### src/rtl/ntt_pkg.sv
// Shared constants, FSM states and butterfly address helpers for the
// 256-point in-place NTT memory scheduler.
package ntt_pkg;

    localparam int unsigned N    = 256;
    localparam int unsigned LOGN = 8;
    localparam int unsigned HALF = 128;
    localparam int unsigned AW   = 8;
    localparam int unsigned SW   = 3;
    localparam int unsigned JW   = 7;

    typedef enum logic [1:0] {
        ST_IDLE  = 2'd0,
        ST_RUN   = 2'd1,
        ST_DRAIN = 2'd2,
        ST_DONE  = 2'd3
    } state_e;

    typedef struct packed {
        logic          valid;
        logic [AW-1:0] addr_a;
        logic [AW-1:0] addr_b;
    } bf_req_t;

    // Butterfly group index of butterfly j in stage s.
    function automatic logic [AW-1:0] bf_group(input logic [SW-1:0] s,
                                               input logic [JW-1:0] j);
        return AW'(j) >> (SW'(LOGN - 1) - s);
    endfunction

    // Operand pair addresses of butterfly j in stage s (valid always set).
    function automatic bf_req_t bf_addr(input logic [SW-1:0] s,
                                        input logic [JW-1:0] j);
        logic [AW-1:0] h;
        logic [AW-1:0] o;
        logic [AW-1:0] a;
        bf_req_t       r;
        h = AW'(HALF) >> s;
        o = AW'(j) & (h - AW'(1));
        a = (bf_group(s, j) << (4'(LOGN) - {1'b0, s})) | o;
        r.valid  = 1'b1;
        r.addr_a = a;
        r.addr_b = a + h;
        return r;
    endfunction

    // Twiddle ROM index of butterfly j in stage s.
    function automatic logic [AW-1:0] bf_twiddle(input logic [SW-1:0] s,
                                                 input logic [JW-1:0] j);
        return (AW'(1) << s) + bf_group(s, j);
    endfunction

endpackage

### src/rtl/ntt_delay_line.sv
// Fixed-depth shift register carrying issued butterfly addresses to the
// write side once the butterfly pipeline result is available.
module ntt_delay_line
    import ntt_pkg::*;
#(
    parameter int unsigned DEPTH = 5
) (
    input  logic    clk,
    input  logic    rst_n,
    input  bf_req_t din,
    output bf_req_t dout
);

    bf_req_t pipe [DEPTH];

    always_ff @(posedge clk or negedge rst_n) begin
        if (!rst_n) begin
            for (int i = 0; i < int'(DEPTH); i++) begin
                pipe[i] <= '0;
            end
        end else begin
            pipe[0] <= din;
            for (int i = 1; i < int'(DEPTH); i++) begin
                pipe[i] <= pipe[i-1];
            end
        end
    end

    assign dout = pipe[DEPTH-1];

endmodule

### src/rtl/ntt_mem_sched.sv
// Ping-pong BRAM sequencer for an in-place 256-point radix-2 NTT: issues one
// butterfly read per cycle on one bank and retires results into the other.
module ntt_mem_sched
    import ntt_pkg::*;
#(
    parameter int unsigned BF_LAT = 4
) (
    input  logic          clk,
    input  logic          rst_n,
    input  logic          start,
    output logic          busy,
    output logic          done,
    output logic [SW-1:0] stage,
    output logic          rd_bank,
    output logic          bf_valid,
    output logic [AW-1:0] tw_addr,
    output logic          b0_we,
    output logic          b1_we,
    output logic [AW-1:0] b0_addr_a,
    output logic [AW-1:0] b0_addr_b,
    output logic [AW-1:0] b1_addr_a,
    output logic [AW-1:0] b1_addr_b
);

    // One cycle of BRAM read latency ahead of the butterfly pipeline.
    localparam int unsigned D = BF_LAT + 1;

    state_e        state_q, state_d;
    logic [JW-1:0] cnt_q, cnt_d;
    logic [SW-1:0] stage_q, stage_d;
    logic          issue_c;

    bf_req_t       iss_c;
    bf_req_t       dly_in_c;
    bf_req_t       wr_c;
    logic [AW-1:0] tw_c;
    logic          rd_issue_q;
    logic [AW-1:0] tw_q;
    logic [AW-1:0] b0_a_c, b0_b_c, b1_a_c, b1_b_c;

    always_ff @(posedge clk or negedge rst_n) begin
        if (!rst_n) begin
            state_q <= ST_IDLE;
            cnt_q   <= '0;
            stage_q <= '0;
        end else begin
            state_q <= state_d;
            cnt_q   <= cnt_d;
            stage_q <= stage_d;
        end
    end

    // cnt is the butterfly index in RUN and the drain cycle count in DRAIN.
    always_comb begin
        state_d = state_q;
        cnt_d   = cnt_q;
        stage_d = stage_q;
        issue_c = 1'b0;
        case (state_q)
            ST_IDLE: begin
                if (start) begin
                    state_d = ST_RUN;
                    stage_d = '0;
                    cnt_d   = '0;
                end
            end
            ST_RUN: begin
                issue_c = 1'b1;
                if (cnt_q == JW'(HALF - 1)) begin
                    state_d = ST_DRAIN;
                    cnt_d   = '0;
                end else begin
                    cnt_d = cnt_q + JW'(1);
                end
            end
            ST_DRAIN: begin
                if (cnt_q == JW'(D - 1)) begin
                    cnt_d = '0;
                    if (stage_q == SW'(LOGN - 1)) begin
                        state_d = ST_DONE;
                    end else begin
                        state_d = ST_RUN;
                        stage_d = stage_q + SW'(1);
                    end
                end else begin
                    cnt_d = cnt_q + JW'(1);
                end
            end
            ST_DONE: begin
                state_d = ST_IDLE;
            end
            default: begin
                state_d = ST_IDLE;
            end
        endcase
    end

    always_comb begin
        iss_c    = bf_addr(stage_q, cnt_q);
        tw_c     = bf_twiddle(stage_q, cnt_q);
        dly_in_c = issue_c ? iss_c : '0;
    end

    ntt_delay_line #(
        .DEPTH (D)
    ) u_dly (
        .clk   (clk),
        .rst_n (rst_n),
        .din   (dly_in_c),
        .dout  (wr_c)
    );

    // Reads go to bank stage[0], writes to the other; idle ports park at 0.
    always_comb begin
        b0_a_c = '0;
        b0_b_c = '0;
        b1_a_c = '0;
        b1_b_c = '0;
        if (issue_c) begin
            if (stage_q[0]) begin
                b1_a_c = iss_c.addr_a;
                b1_b_c = iss_c.addr_b;
            end else begin
                b0_a_c = iss_c.addr_a;
                b0_b_c = iss_c.addr_b;
            end
        end
        if (wr_c.valid) begin
            if (stage_q[0]) begin
                b0_a_c = wr_c.addr_a;
                b0_b_c = wr_c.addr_b;
            end else begin
                b1_a_c = wr_c.addr_a;
                b1_b_c = wr_c.addr_b;
            end
        end
    end

    always_ff @(posedge clk or negedge rst_n) begin
        if (!rst_n) begin
            busy       <= 1'b0;
            done       <= 1'b0;
            rd_issue_q <= 1'b0;
            tw_q       <= '0;
            bf_valid   <= 1'b0;
            tw_addr    <= '0;
            b0_we      <= 1'b0;
            b1_we      <= 1'b0;
            b0_addr_a  <= '0;
            b0_addr_b  <= '0;
            b1_addr_a  <= '0;
            b1_addr_b  <= '0;
        end else begin
            busy       <= (state_q == ST_RUN) || (state_q == ST_DRAIN);
            done       <= (state_q == ST_DONE);
            rd_issue_q <= issue_c;
            tw_q       <= issue_c ? tw_c : '0;
            bf_valid   <= rd_issue_q;
            tw_addr    <= tw_q;
            b0_we      <= wr_c.valid & stage_q[0];
            b1_we      <= wr_c.valid & ~stage_q[0];
            b0_addr_a  <= b0_a_c;
            b0_addr_b  <= b0_b_c;
            b1_addr_a  <= b1_a_c;
            b1_addr_b  <= b1_b_c;
        end
    end

    assign stage   = stage_q;
    assign rd_bank = stage_q[0];

endmodule
### config.mk
export PLATFORM = ihp-sg13g2
export DESIGN_NAME = ntt_mem_sched
export DESIGN_NICKNAME = d
export VERILOG_FILES = /design/src/rtl/ntt_pkg.sv /design/src/rtl/ntt_delay_line.sv /design/src/rtl/ntt_mem_sched.sv
export SDC_FILE = /design/constraint.sdc
export NUM_CORES = 1
export LEC_CHECK = 0
export ABC_AREA = 1
export BUFFER_PORTS_ARGS = -buffer_cell sg13g2_buf_2
export CORE_MARGIN = 20
export CORE_UTILIZATION = 57
export CTS_CLUSTER_DIAMETER = 60
export DETAILED_ROUTE_END_ITERATION = 8
export PLACE_DENSITY = 0.91
export RECOVER_POWER = 100
export SETUP_SLACK_MARGIN = 0.5
export SLEW_MARGIN = 20
export SYNTH_ARGS = -nofsm -noshare
export SYNTH_HDL_FRONTEND = slang
export SYNTH_SLANG_ARGS = --single-unit
### constraint.sdc
create_clock -name clk -period 1.45 [get_ports clk]
set_input_delay 0.145 -clock clk [delete_from_list [all_inputs] [get_ports clk]]
set_output_delay 0.145 -clock clk [all_outputs]
set_load 0.02 [all_outputs]
==> qor.csv, run 1 <==
stage;metric;value;unit
final_layout;nets;644;
placed_design;number of port buffers;51;
critical_path;FF-to-FF setup slack;-0.27;ns
sta;Final Skew;0.0142;ns
synth;Syn Inst Count;445;
critical_path;Top delay family on crit path;simple AND/OR/NAND/NOR gates;
synth;Seq/Total Area, Yosys;74.7;%
floorplan;I/O pin count;52;
sta;pins over their fanout limit;1;
grt;total congestion overflow;0;
power;Power, Total;0.0120;W
sta;Worst Setup Slack, final;-0.267;ns
detailed_routing;remaining antenna violation count;0;
final_layout;Core Util, Final;75.7;%
power;P_leak;355;nW
critical_path;cell breakdown of the critical path;buf_1 -> buf_8 -> nand2_2 -> nor2_2 -> nand2_2 -> nand3_1 -> nand2_1 -> a21oi_1 -> nor3_1 -> o21ai_1 -> nand3_1 -> nand2_1;
grt;number of global-route vias before repair;4066;
placed_design;Detailed Place HPWL;11.9;mm
critical_path;CP Class;register to register;
clock_tree;CTS H-tree lvls;5;
floorplan;core area;0.0163;mm2
clock_tree;clk buf depth;3;
clock_tree;CTS clock-pin slew for the worst setup and hold paths;0.05;ns
synth;warnings from Yosys;1;
synth;Mapped Area;0.00977;mm2
power;PD cells;973;mW/mm2
critical_path;WP buf/inv;2;
grt;initial antenna violation count;0;
critical_path;Worst Path Required;1.75;ns
power;VDD IR max;16.0;mV
run_status;failing checks;max-fanout violations, negative setup slack;
worst_hold_path;hold path startpoint;start;
sta;fin crit share;118;%
final_layout;fin cells;650;
final_layout;n_diodes;0;
clock_tree;worst-skew pair later-pin latency;0.43;ns
detailed_routing;Avg WL per Cell;35.5;um
critical_path;Worst setup startpoint;stage[1]$_DFFE_PN0P_;
clock_tree;root buf cell;buf_4;
flow_run;max cap viols;0;
floorplan;Die H;171;um
final_layout;share of post-route cells with drive strength above 1;28.8;%
detailed_routing;vias per cell;6.90;
floorplan;Initial Util;60.0;%
sta;fin crit period;1.72;ns
synth;Mean Syn Cell Area;22.0;um2
floorplan;die area;0.0292;mm2
critical_path;CP arrival;2.02;ns
critical_path;critical path capture point type;register;
sta;fmax;582;MHz
synth;post-synth net total;448;
detailed_routing;Post-route DRC;0;
floorplan;# rows;33;
sta;worst slew pin tran;0.273;ns
sta;WHS;0.0653;ns
placed_design;GPL Wtd Cong;0.512;
floorplan;n_taps;0;
synth;Synth cell types;24;
worst_hold_path;Worst Hold Class;primary input to register;
sta;final setup fails;39;
critical_path;crit path max fanout;4;
detailed_routing;first drt pass iteration count;5;
run_status;status;finished with violations;
floorplan;die width;171;um
detailed_routing;final WL;23.1;mm
critical_path;FF-to-FF Start;stage[1]$_DFFE_PN0P_;
clock_tree;clock sinks;149;
placed_design;cell count after placement;534;
sta;Final Hold Fails;0;
sta;unrepaired setup endpoints after global routing;true;
clock_tree;CTS tree;built;
sta;Slew Limit Headroom;89.1;%
detailed_routing;1st-iter DRT viols;344;
critical_path;crit-path max cell delay;0.23;ns
detailed_routing;via count;4485;
sta;Slew Viols, Final;0;
synth;Seq cells post-synth;149;
synth;Primary FF master, synth;dfrbpq_1;
critical_path;Critical Path Source Type;register;
critical_path;Max stage delay cell, worst path;dfrbpq_2;
sta;TNS Setup;-6.94;ns
clock_tree;CTS Buf Count;49;
grt;global-route wire length before repair;30.1;mm
final_layout;area grow syn2layout;26.2;%
grt;gr usage total;9.35;%
grt;pin count of the biggest net entering global routing;17;
==> where the power goes <==
part | switching [W] | internal [W]
registers | 0.000263 | 0.00687
logic | 0.00129 | 0.000739
clock network | 0.00119 | 0.00166
==> tightest hold or removal path, delay by kind of cell <==
family / cells / cell delay (ns)
buffers and inverters: 1 / 0.06
AND/OR/NAND/NOR: 2 / 0.19
AO/OA/AOI/OAI: 1 / 0.06
==> sequential cells by signal (all words and copies together), names as in the netlist, 7 cells and up <==
signal,flops
b0_addr_b,8
u_dly.dout,17
u_dly.pipe,66
tw_addr,8
tw_q,8
b0_addr_a,8
b1_addr_b,8
b1_addr_a,8
cnt_q,7
==> cell families (layout without fill, tap and decap cells) <==
kind of cell	Yosys count	after routing	synth area share (%)
AO/OA/AOI/OAI	49	49	4.83
XOR/XNOR	1	1	0.149
buffers and inverters	52	257	4.12
flip-flops	149	149	74.7
AND/OR/NAND/NOR	194	194	16.2
==> layout make-up <==
class,count,area [um2]
multi-input cells,244,2310
flip-flops and latches,149,7310
inverters,41,276
fillers,583,3950
clock buffers,49,856
repair buffers,156,1520
clock inverters,11,59.9
==> layer usage <==
metal	vias to the layer above	routed length [um]	track usage, %
Metal1	1955	-	-
Metal2	2081	11200	25.1
Metal3	430	8300	12.8
Metal4	19	3450	1.13
Metal5	-	91	0
==> path summary, 6_finish.rpt <==
kind / endpoint / depth (start not counted)
setup reg to reg: b0_addr_b[5]$_DFF_PN0_ / 12
hold / removal: state_q[1]$_DFFE_PN0P_ / 4
max in group asynchronous: b0_addr_a[4]$_DFF_PN0_ / 4
min in group asynchronous: tw_addr[7]$_DFF_PN0_ / 2
hold reg to reg: u_dly.pipe[21]$_DFF_PN0_ / 0
setup / recovery: b0_addr_b[5]$_DFF_PN0_ / 12
==> cell usage in the layout, fill, tap and decap left out, types with 3 or more instances in the layout <==
cell type	instances
nor2_1	21
dfrbpq_1	142
a21o_1	5
buf_1	115
inv_1	37
inv_4	4
o21ai_1	22
nand2_1	55
buf_4	36
nor2_2	20
buf_8	36
inv_2	10
buf_2	17
nor3_1	5
nand2_2	48
nand3b_1	3
a21oi_1	16
a22oi_1	5
dfrbpq_2	7
nor3_2	6
nand2b_1	4
nand3_1	26
==> cells in the mapped netlist, types with 2 or more instances <==
library cell	n	area (um2)
a22oi_1	5	54.2
nand3_1	26	236
a21o_1	5	63.5
nor2b_1	2	18.1
o21ai_1	22	200
inv_1	37	201
nand2_1	89	646
nand4_1	2	21.8
nand2_2	14	152
buf_1	4	29.0
dfrbpq_1	149	7300
nand3b_1	3	38.1
a21oi_1	17	154
nor3_1	11	99.8
nor2_1	37	269
buf_2	2	18.1
nor2_2	4	43.5
nand2b_1	4	36.3
buf_8	5	118
inv_2	2	14.5
inv_4	2	21.8
==> repair_timing <==
action | CTS | global route
endpoints found under the hold margin | 3 | 0
pin swaps | 22 | 23
hold buffers | 1 | 0
setup buffers | 22 | 33
setup endpoints to repair | 71 | 73
gates resized for setup | 67 | 63
==> metrics by stage <==
| step | instance area, um2 | setup slack [ns] |
|---|---|---|
| finish | 12300 | -0.267 |
| global route | 12300 | -0.305 |
| CTS | 11900 | 0.0350 |
| detailed placement | 10500 | -0.00665 |
| global placement | 10500 | 0.0747 |
| floorplan | 9800 | 0.304 |
No activity file was read; power rests on OpenSTA's default activity.
==> run 2: changes to the inputs <==
- BUFFER_PORTS_ARGS: -buffer_cell sg13g2_buf_2 -> -buffer_cell sg13g2_buf_4
- PLACE_DENSITY: 0.91 -> unset
- PLACE_DENSITY_LB_ADDON: unset -> 0.3
==> run 2 against run 1 <==
The flow still finishes with violations (max-fanout violations, negative setup slack). Register-to-register slack gained 0.13 ns. Flip-flop and latch count is the same. Sequential power is essentially flat. Via count shrank 6.5%. Clock-buffer cell count grew 2. Routed wire length shrank 16%. Maximum frequency grew 8.1%. Largest power group unchanged.
==> qor.csv, run 2 (synthesis gave the netlist of run 1 again) <==
stage;metric;value;unit
detailed_routing;1st-iter DRT viols;268;
run_status;failing checks;max-fanout violations, negative setup slack;
clock_tree;worst-skew pair later-pin latency;0.44;ns
floorplan;Initial Util;60.0;%
detailed_routing;first drt pass iteration count;4;
flow_run;max cap viols;0;
critical_path;cell breakdown of the critical path;inv_4 -> nand2_1 -> nand2_2 -> nand2_2 -> nand3_1 -> nand2_2 -> nand2_2 -> buf_1 -> a22oi_1 -> nand2b_1 -> nand3_1 -> nand2_1;
clock_tree;CTS Buf Count;49;
placed_design;Detailed Place HPWL;10.9;mm
sta;Worst Setup Slack, final;-0.139;ns
critical_path;CP most frequent cell;nand2_2;
floorplan;n_taps;0;
worst_hold_path;hold path startpoint;start;
grt;number of global-route vias before repair;3989;
detailed_routing;Post-route DRC;0;
floorplan;die area;0.0292;mm2
power;Switching Power;0.00263;W
detailed_routing;remaining antenna violation count;0;
power;clock share of power;23.1;%
power;Power, Total;0.0122;W
critical_path;RR Endpoint;b1_addr_a[4]$_DFF_PN0_;
sta;worst slew pin tran;0.284;ns
placed_design;cell count after placement;533;
grt;gr usage total;8.03;%
final_layout;fin cells;680;
critical_path;R2R depth;12;
power;sequential power share;58.4;%
final_layout;area grow syn2layout;32.9;%
sta;fin crit share;110;%
detailed_routing;DR WL Metal3;7.46;mm
sta;unrepaired setup endpoints after global routing;true;
detailed_routing;Avg WL per Cell;28.6;um
critical_path;CP Class;register to register;
critical_path;crit-path max cell delay;0.26;ns
final_layout;most flop-heavy register;u_dly.pipe;
placed_design;Place WS;0.0563;ns
worst_hold_path;WHS Endpoint;state_q[1]$_DFFE_PN0P_;
final_layout;Core Util, Final;79.7;%
power;PD cells;938;mW/mm2
placed_design;Post-Place Cell Area;0.0107;mm2
critical_path;FF-to-FF setup slack;-0.14;ns
clock_tree;clk buf depth;3;
sta;pins over their fanout limit;1;
floorplan;# rows;33;
critical_path;critical path capture point type;register;
floorplan;I/O pin count;52;
final_layout;share of post-route cells with drive strength above 1;35.4;%
critical_path;crit path max fanout;6;
floorplan;die width;171;um
grt;global-route wire length before repair;26.8;mm
run_status;status;finished with violations;
sta;fin crit period;1.59;ns
critical_path;Critical Path Source Type;register;
final_layout;nets;672;
grt;total congestion overflow;0;
clock_tree;root buf cell;buf_4;
grt;pin count of the biggest net entering global routing;17;
sta;Slew Viols, Final;0;
power;switching share of power;21.6;%
detailed_routing;final WL;19.4;mm
placed_design;number of port buffers;51;
sta;Final Hold Fails;0;
sta;Slew Limit Headroom;88.7;%
critical_path;FF-to-FF Start;stage[0]$_DFFE_PN0P_;
sta;final setup fails;27;
clock_tree;CTS clock-pin slew for the worst setup and hold paths;0.04;ns
floorplan;Die H;171;um
worst_hold_path;Worst Hold Class;primary input to register;
clock_tree;CTS tree;built;
critical_path;Worst Path Required;1.75;ns
clock_tree;CTS H-tree lvls;5;
final_layout;Largest register FFs;66;
power;logic gate share of total power;18.6;%
grt;initial antenna violation count;0;
detailed_routing;vias per cell;6.17;
sta;Final Skew;0.0173;ns
clock_tree;clock sinks;149;
power;P_int;0.00955;W
detailed_routing;Metal2 Wirelength;10.6;mm
detailed_routing;Metal4 wire len;1.37;mm
final_layout;commonest non-fill, non-tap cells in the layout;dfrbpq_1, buf_1, buf_4, nand2_1, nand2_2;
final_layout;final instance area;0.0130;mm2
power;P_leak;331;nW
final_layout;n_diodes;0;
critical_path;CP arrival;1.88;ns
final_layout;commonest non-fill, non-tap cell in the layout;dfrbpq_1;
critical_path;Max stage delay cell, worst path;dfrbpq_2;
floorplan;core area;0.0163;mm2
worst_hold_path;WHS Path Cells;4;
power;VDD IR max;9.86;mV
placed_design;GPL Wtd Cong;0.495;
sta;fmax;629;MHz
detailed_routing;via count;4193;
run 2: worst max path at each step:
stage                              start                endpoint  slack [ns]  depth (start not counted)
finish              stage[0]$_DFFE_PN0P_  b1_addr_a[4]$_DFF_PN0_       -0.14                         12
global route        stage[0]$_DFFE_PN0P_  b1_addr_a[4]$_DFF_PN0_       -0.19                         12
CTS                 stage[0]$_DFFE_PN0P_  b1_addr_a[5]$_DFF_PN0_        0.15                         12
detailed placement  stage[0]$_DFFE_PN0P_  b1_addr_a[6]$_DFF_PN0_        0.06                         13
global placement    stage[0]$_DFFE_PN0P_  b1_addr_a[6]$_DFF_PN0_        0.10                         13
floorplan           stage[0]$_DFFE_PN0P_  b0_addr_a[5]$_DFF_PN0_        0.30                         12
run 2: layout make-up:
cell class              instances  area (um2)
flip-flops and latches        149        7320
clock buffers                  51         871
multi-input cells             244        2360
fillers                       533        3300
inverters                      41         278
clock inverters                11        59.9
repair buffers                184        2100
run 2: timing repair:
item                                    in CTS  in global routing
endpoints found under the setup margin      69                 71
gates resized for setup                     52                 84
endpoints found under the hold margin        1                  0
hold buffers                                 1                  0
gates cloned                                 0                  0
setup buffers                               43                 41
pin swaps                                   15                 25
run 2: power by group through the flow:
stage,clock [W],sequential (W),combinational (W)
2_1_floorplan,0,0.00723,0.000678
3_3_place_gp,0,0.00712,0.00150
3_5_place_dp,0,0.00715,0.00152
4_1_cts,0.00282,0.00710,0.00173
5_1_grt,0.00304,0.00715,0.00242
6_report,0.00281,0.00711,0.00226
run 2: worst max-delay path, delay by kind of cell (launching register included):
family	cells	cell delay, ns
buffers and inverters	2	0.15
DFF	1	0.26
AOI/OAI and AO/OA	1	0.08
and+or+nand+nor	9	0.96
run 2: stage by stage:
stage / setup TNS, ns / hold slack [ns]
finish: -1.24 / 0.0589
CTS: 0 / 0.0877
floorplan: 0 / 0.184
detailed placement: 0 / 0.184
global route: -4.00 / 0.0764
global placement: 0 / 0.184
run 2: per-layer routing:
layer,GRT usage (%),vias up,part of all wire (%)
Metal1,-,2018,-
Metal2,21.1,1945,54
Metal3,12.0,228,38
Metal4,0.0630,2,7.0
Metal5,0,-,0.11
==> run 3: changes to the inputs <==
- CORE_MARGIN: 20 -> unset
- SYNTH_HIERARCHICAL: unset -> 1
- TNS_END_PERCENT: unset -> 100
==> run 3 against run 2 <==
First-iteration DRC count is 20% lower. Clock skew decreased by 0.0067 ns. Combinational power hardly changed. Total power is 2.6% higher. Largest power group unchanged. The flow still finishes with violations (max-fanout violations, negative setup slack). Cell count shrank 4.3%. Die area down 4.4%. Clock power decreased by 2%.
==> qor.csv, run 3 <==
stage;metric;value;unit
run_status;failing checks;max-fanout violations, negative setup slack;
synth;warnings from Yosys;4;
detailed_routing;max layer used;Metal5;
synth;Mapped Area;0.00994;mm2
clock_tree;clock sinks;151;
critical_path;Critical Path Source Type;register;
placed_design;Place WS;0.0526;ns
floorplan;core area;0.0169;mm2
sta;Slew Limit Headroom;90.6;%
synth;Mean Syn Cell Area;21.6;um2
flow_run;max cap viols;0;
power;sequential power share;59.9;%
grt;total congestion overflow;0;
grt;global-route wire length before repair;26.2;mm
sta;fmax;677;MHz
sta;final setup fails;8;
critical_path;Worst setup startpoint;stage[0]$_DFFE_PN0P_;
clock_tree;CTS Buf Count;49;
detailed_routing;vias per cell;6.05;
floorplan;die area;0.0279;mm2
clock_tree;root buf cell;buf_4;
final_layout;nets;647;
clock_tree;CTS tree;built;
placed_design;Post-Place Cell Area;0.0108;mm2
sta;fin crit period;1.48;ns
grt;gr usage total;8.24;%
critical_path;CP arrival;1.77;ns
critical_path;Worst Path Required;1.74;ns
power;P_leak;391;nW
final_layout;share of post-route cells with drive strength above 1;24.3;%
detailed_routing;Post-route DRC;0;
run_status;status;finished with violations;
clock_tree;worst-skew pair later-pin latency;0.42;ns
power;clock share of power;22.0;%
synth;synth top area cells;dfrbpq_1, nand2_1, nand3_1;
synth;Seq/Total Area, Yosys;74.4;%
final_layout;Largest register FFs;68;
critical_path;CP Class;register to register;
placed_design;cell count after placement;538;
worst_hold_path;Worst Hold Class;primary input to register;
sta;pins over their fanout limit;1;
sta;Final Skew;0.0106;ns
synth;post-synth net total;464;
detailed_routing;1st-iter DRT viols;214;
detailed_routing;Avg WL per Cell;27.1;um
sta;unrepaired setup endpoints after global routing;true;
critical_path;crit path max fanout;7;
detailed_routing;remaining antenna violation count;0;
detailed_routing;first drt pass iteration count;4;
final_layout;final instance area;0.0122;mm2
sta;fin crit share;102;%
clock_tree;clk buf depth;3;
synth;Seq cells post-synth;151;
power;Power, Total;0.0125;W
floorplan;Initial Util;58.8;%
clock_tree;CTS clock-pin slew for the worst setup and hold paths;0.04;ns
sta;worst slew pin tran;0.237;ns
placed_design;Detailed Place HPWL;11.4;mm
detailed_routing;Metal4 wire len;1.32;mm
clock_tree;CTS H-tree lvls;5;
floorplan;n_taps;0;
synth;Syn Inst Count;461;
power;logic gate share of total power;18.1;%
detailed_routing;Metal2 Wirelength;9.41;mm
final_layout;area grow syn2layout;22.4;%
final_layout;n_diodes;0;
detailed_routing;final WL;17.7;mm
power;VDD IR max;14.0;mV
synth;count leader, synth;dfrbpq_1;
placed_design;number of port buffers;51;
critical_path;Worst Setup EP;b1_addr_b[5]$_DFF_PN0_;
final_layout;fin cells;651;
sta;Final Hold Fails;0;
power;switching share of power;22.4;%
grt;number of global-route vias before repair;3806;
critical_path;RR Endpoint;b1_addr_b[5]$_DFF_PN0_;
sta;Worst Setup Slack, final;-0.0271;ns
detailed_routing;via count;3941;
final_layout;Fillers;677;
detailed_routing;DR WL Metal3;6.92;mm
final_layout;FF/Latch Area;0.00741;mm2
floorplan;Die H;167;um
final_layout;commonest non-fill, non-tap cells in the layout;dfrbpq_1, buf_1, nand2_1, buf_4;
power;PD cells;1030;mW/mm2
final_layout;Multi-input gate area;0.00217;mm2
power;Switching Power;0.00280;W
final_layout;most flop-heavy register;u_dly/pipe;
final_layout;commonest non-fill, non-tap cell in the layout;dfrbpq_1;
critical_path;critical path capture point type;register;
synth;Post-synth top cells;dfrbpq_1, nand2_1, inv_1;
critical_path;FF-to-FF Start;stage[0]$_DFFE_PN0P_;
power;P_int;0.00968;W
floorplan;die width;167;um
grt;initial antenna violation count;0;
floorplan;# rows;34;
synth;area share of the largest cell type after synthesis;74.4;%
floorplan;I/O pin count;52;
synth;Synth area leader;dfrbpq_1;
grt;pin count of the biggest net entering global routing;17;
critical_path;R2R depth;12;
placed_design;GPL Wtd Cong;0.530;
synth;Primary FF master, synth;dfrbpq_1;
critical_path;FF-to-FF setup slack;-0.03;ns
synth;Synth cell types;27;
sta;Slew Viols, Final;0;
-- run 3: layout make-up --
| cell class | count | share of cell area, % |
|---|---|---|
| clock buffer | 49 | 7.03 |
| timing repair buffer | 160 | 11.5 |
| inverter | 45 | 2.37 |
| multi-input combinational | 237 | 17.8 |
| sequential | 151 | 60.8 |
| clock inverter | 9 | 0.402 |
-- run 3: cells by family (layout without fill, tap and decap cells) --
logic type	Yosys count	in the layout	synth area share [%]
AND/OR/NAND/NOR	187	187	15.3
AO/OA/AOI/OAI	49	49	4.74
XOR/XNOR	1	1	0.146
buffers and inverters	73	263	5.42
flip-flops	151	151	74.4
-- run 3: how the worst min path moves through the flow --
stage	from	to	slack (ns)	cells past startpoint
5_1_grt	start	cnt_q[6]$_DFFE_PN0P_	0.11	6
4_1_cts	start	state_q[1]$_DFFE_PN0P_	-0.03	3
3_3_place_gp	u_dly/pipe[73]$_DFF_PN0_	u_dly/pipe[56]$_DFF_PN0_	0.18	0
2_1_floorplan	rd_issue_q$_DFF_PN0_	bf_valid$_DFF_PN0_	0.18	0
6_report	start	cnt_q[6]$_DFFE_PN0P_	0.12	6
3_5_place_dp	u_dly/pipe[31]$_DFF_PN0_	u_dly/dout[14]$_DFF_PN0_	0.18	0
-- run 3: per-layer routing --
metal   vias to the layer above  track usage (%)
Metal5                        -                0
Metal4                        3            0.262
Metal3                      196             11.7
Metal2                     1777             22.4
Metal1                     1965                -
-- run 3: power groups by stage --
stage	sequential (W)	clock, W	combinational [W]
after CTS	0.00749	0.00277	0.00215
final	0.00748	0.00275	0.00226
after global placement	0.00753	0	0.00192
after detailed placement	0.00755	0	0.00194
after floorplan	0.00764	0	0.00101
after global routing	0.00755	0.00300	0.00246
-- run 3: worst max-delay path, cell delays in order, from the launching register on --
cell and delay [ns]:
dfrbpq_2 0.24, inv_4 0.07, nand2_1 0.05, nand2_2 0.07, buf_1 0.08, nand2_1 0.04
nand3_1 0.16, nand2_1 0.09, a21oi_1 0.08, a221oi_1 0.18, nand2_2 0.14, nand3_1 0.08
nand2_1 0.08
-- run 3: timing repair --
action	CTS	global route
setup endpoints to repair	65	72
pin swaps	14	20
endpoints found under the hold margin	1	1
gates cloned	0	0
setup buffers	31	23
gates resized for setup	38	52
-- run 3: through the flow --
stage / hold slack, ns / setup TNS (ns) / util [%]
2_1_floorplan: 0.184 / 0 / -
3_3_place_gp: 0.184 / 0 / 64.1
3_5_place_dp: 0.184 / 0 / 64.1
4_1_cts: -0.0282 / 0 / 71.5
5_1_grt: 0.105 / -0.563 / 72.0
6_report: 0.121 / -0.0990 / 72.0
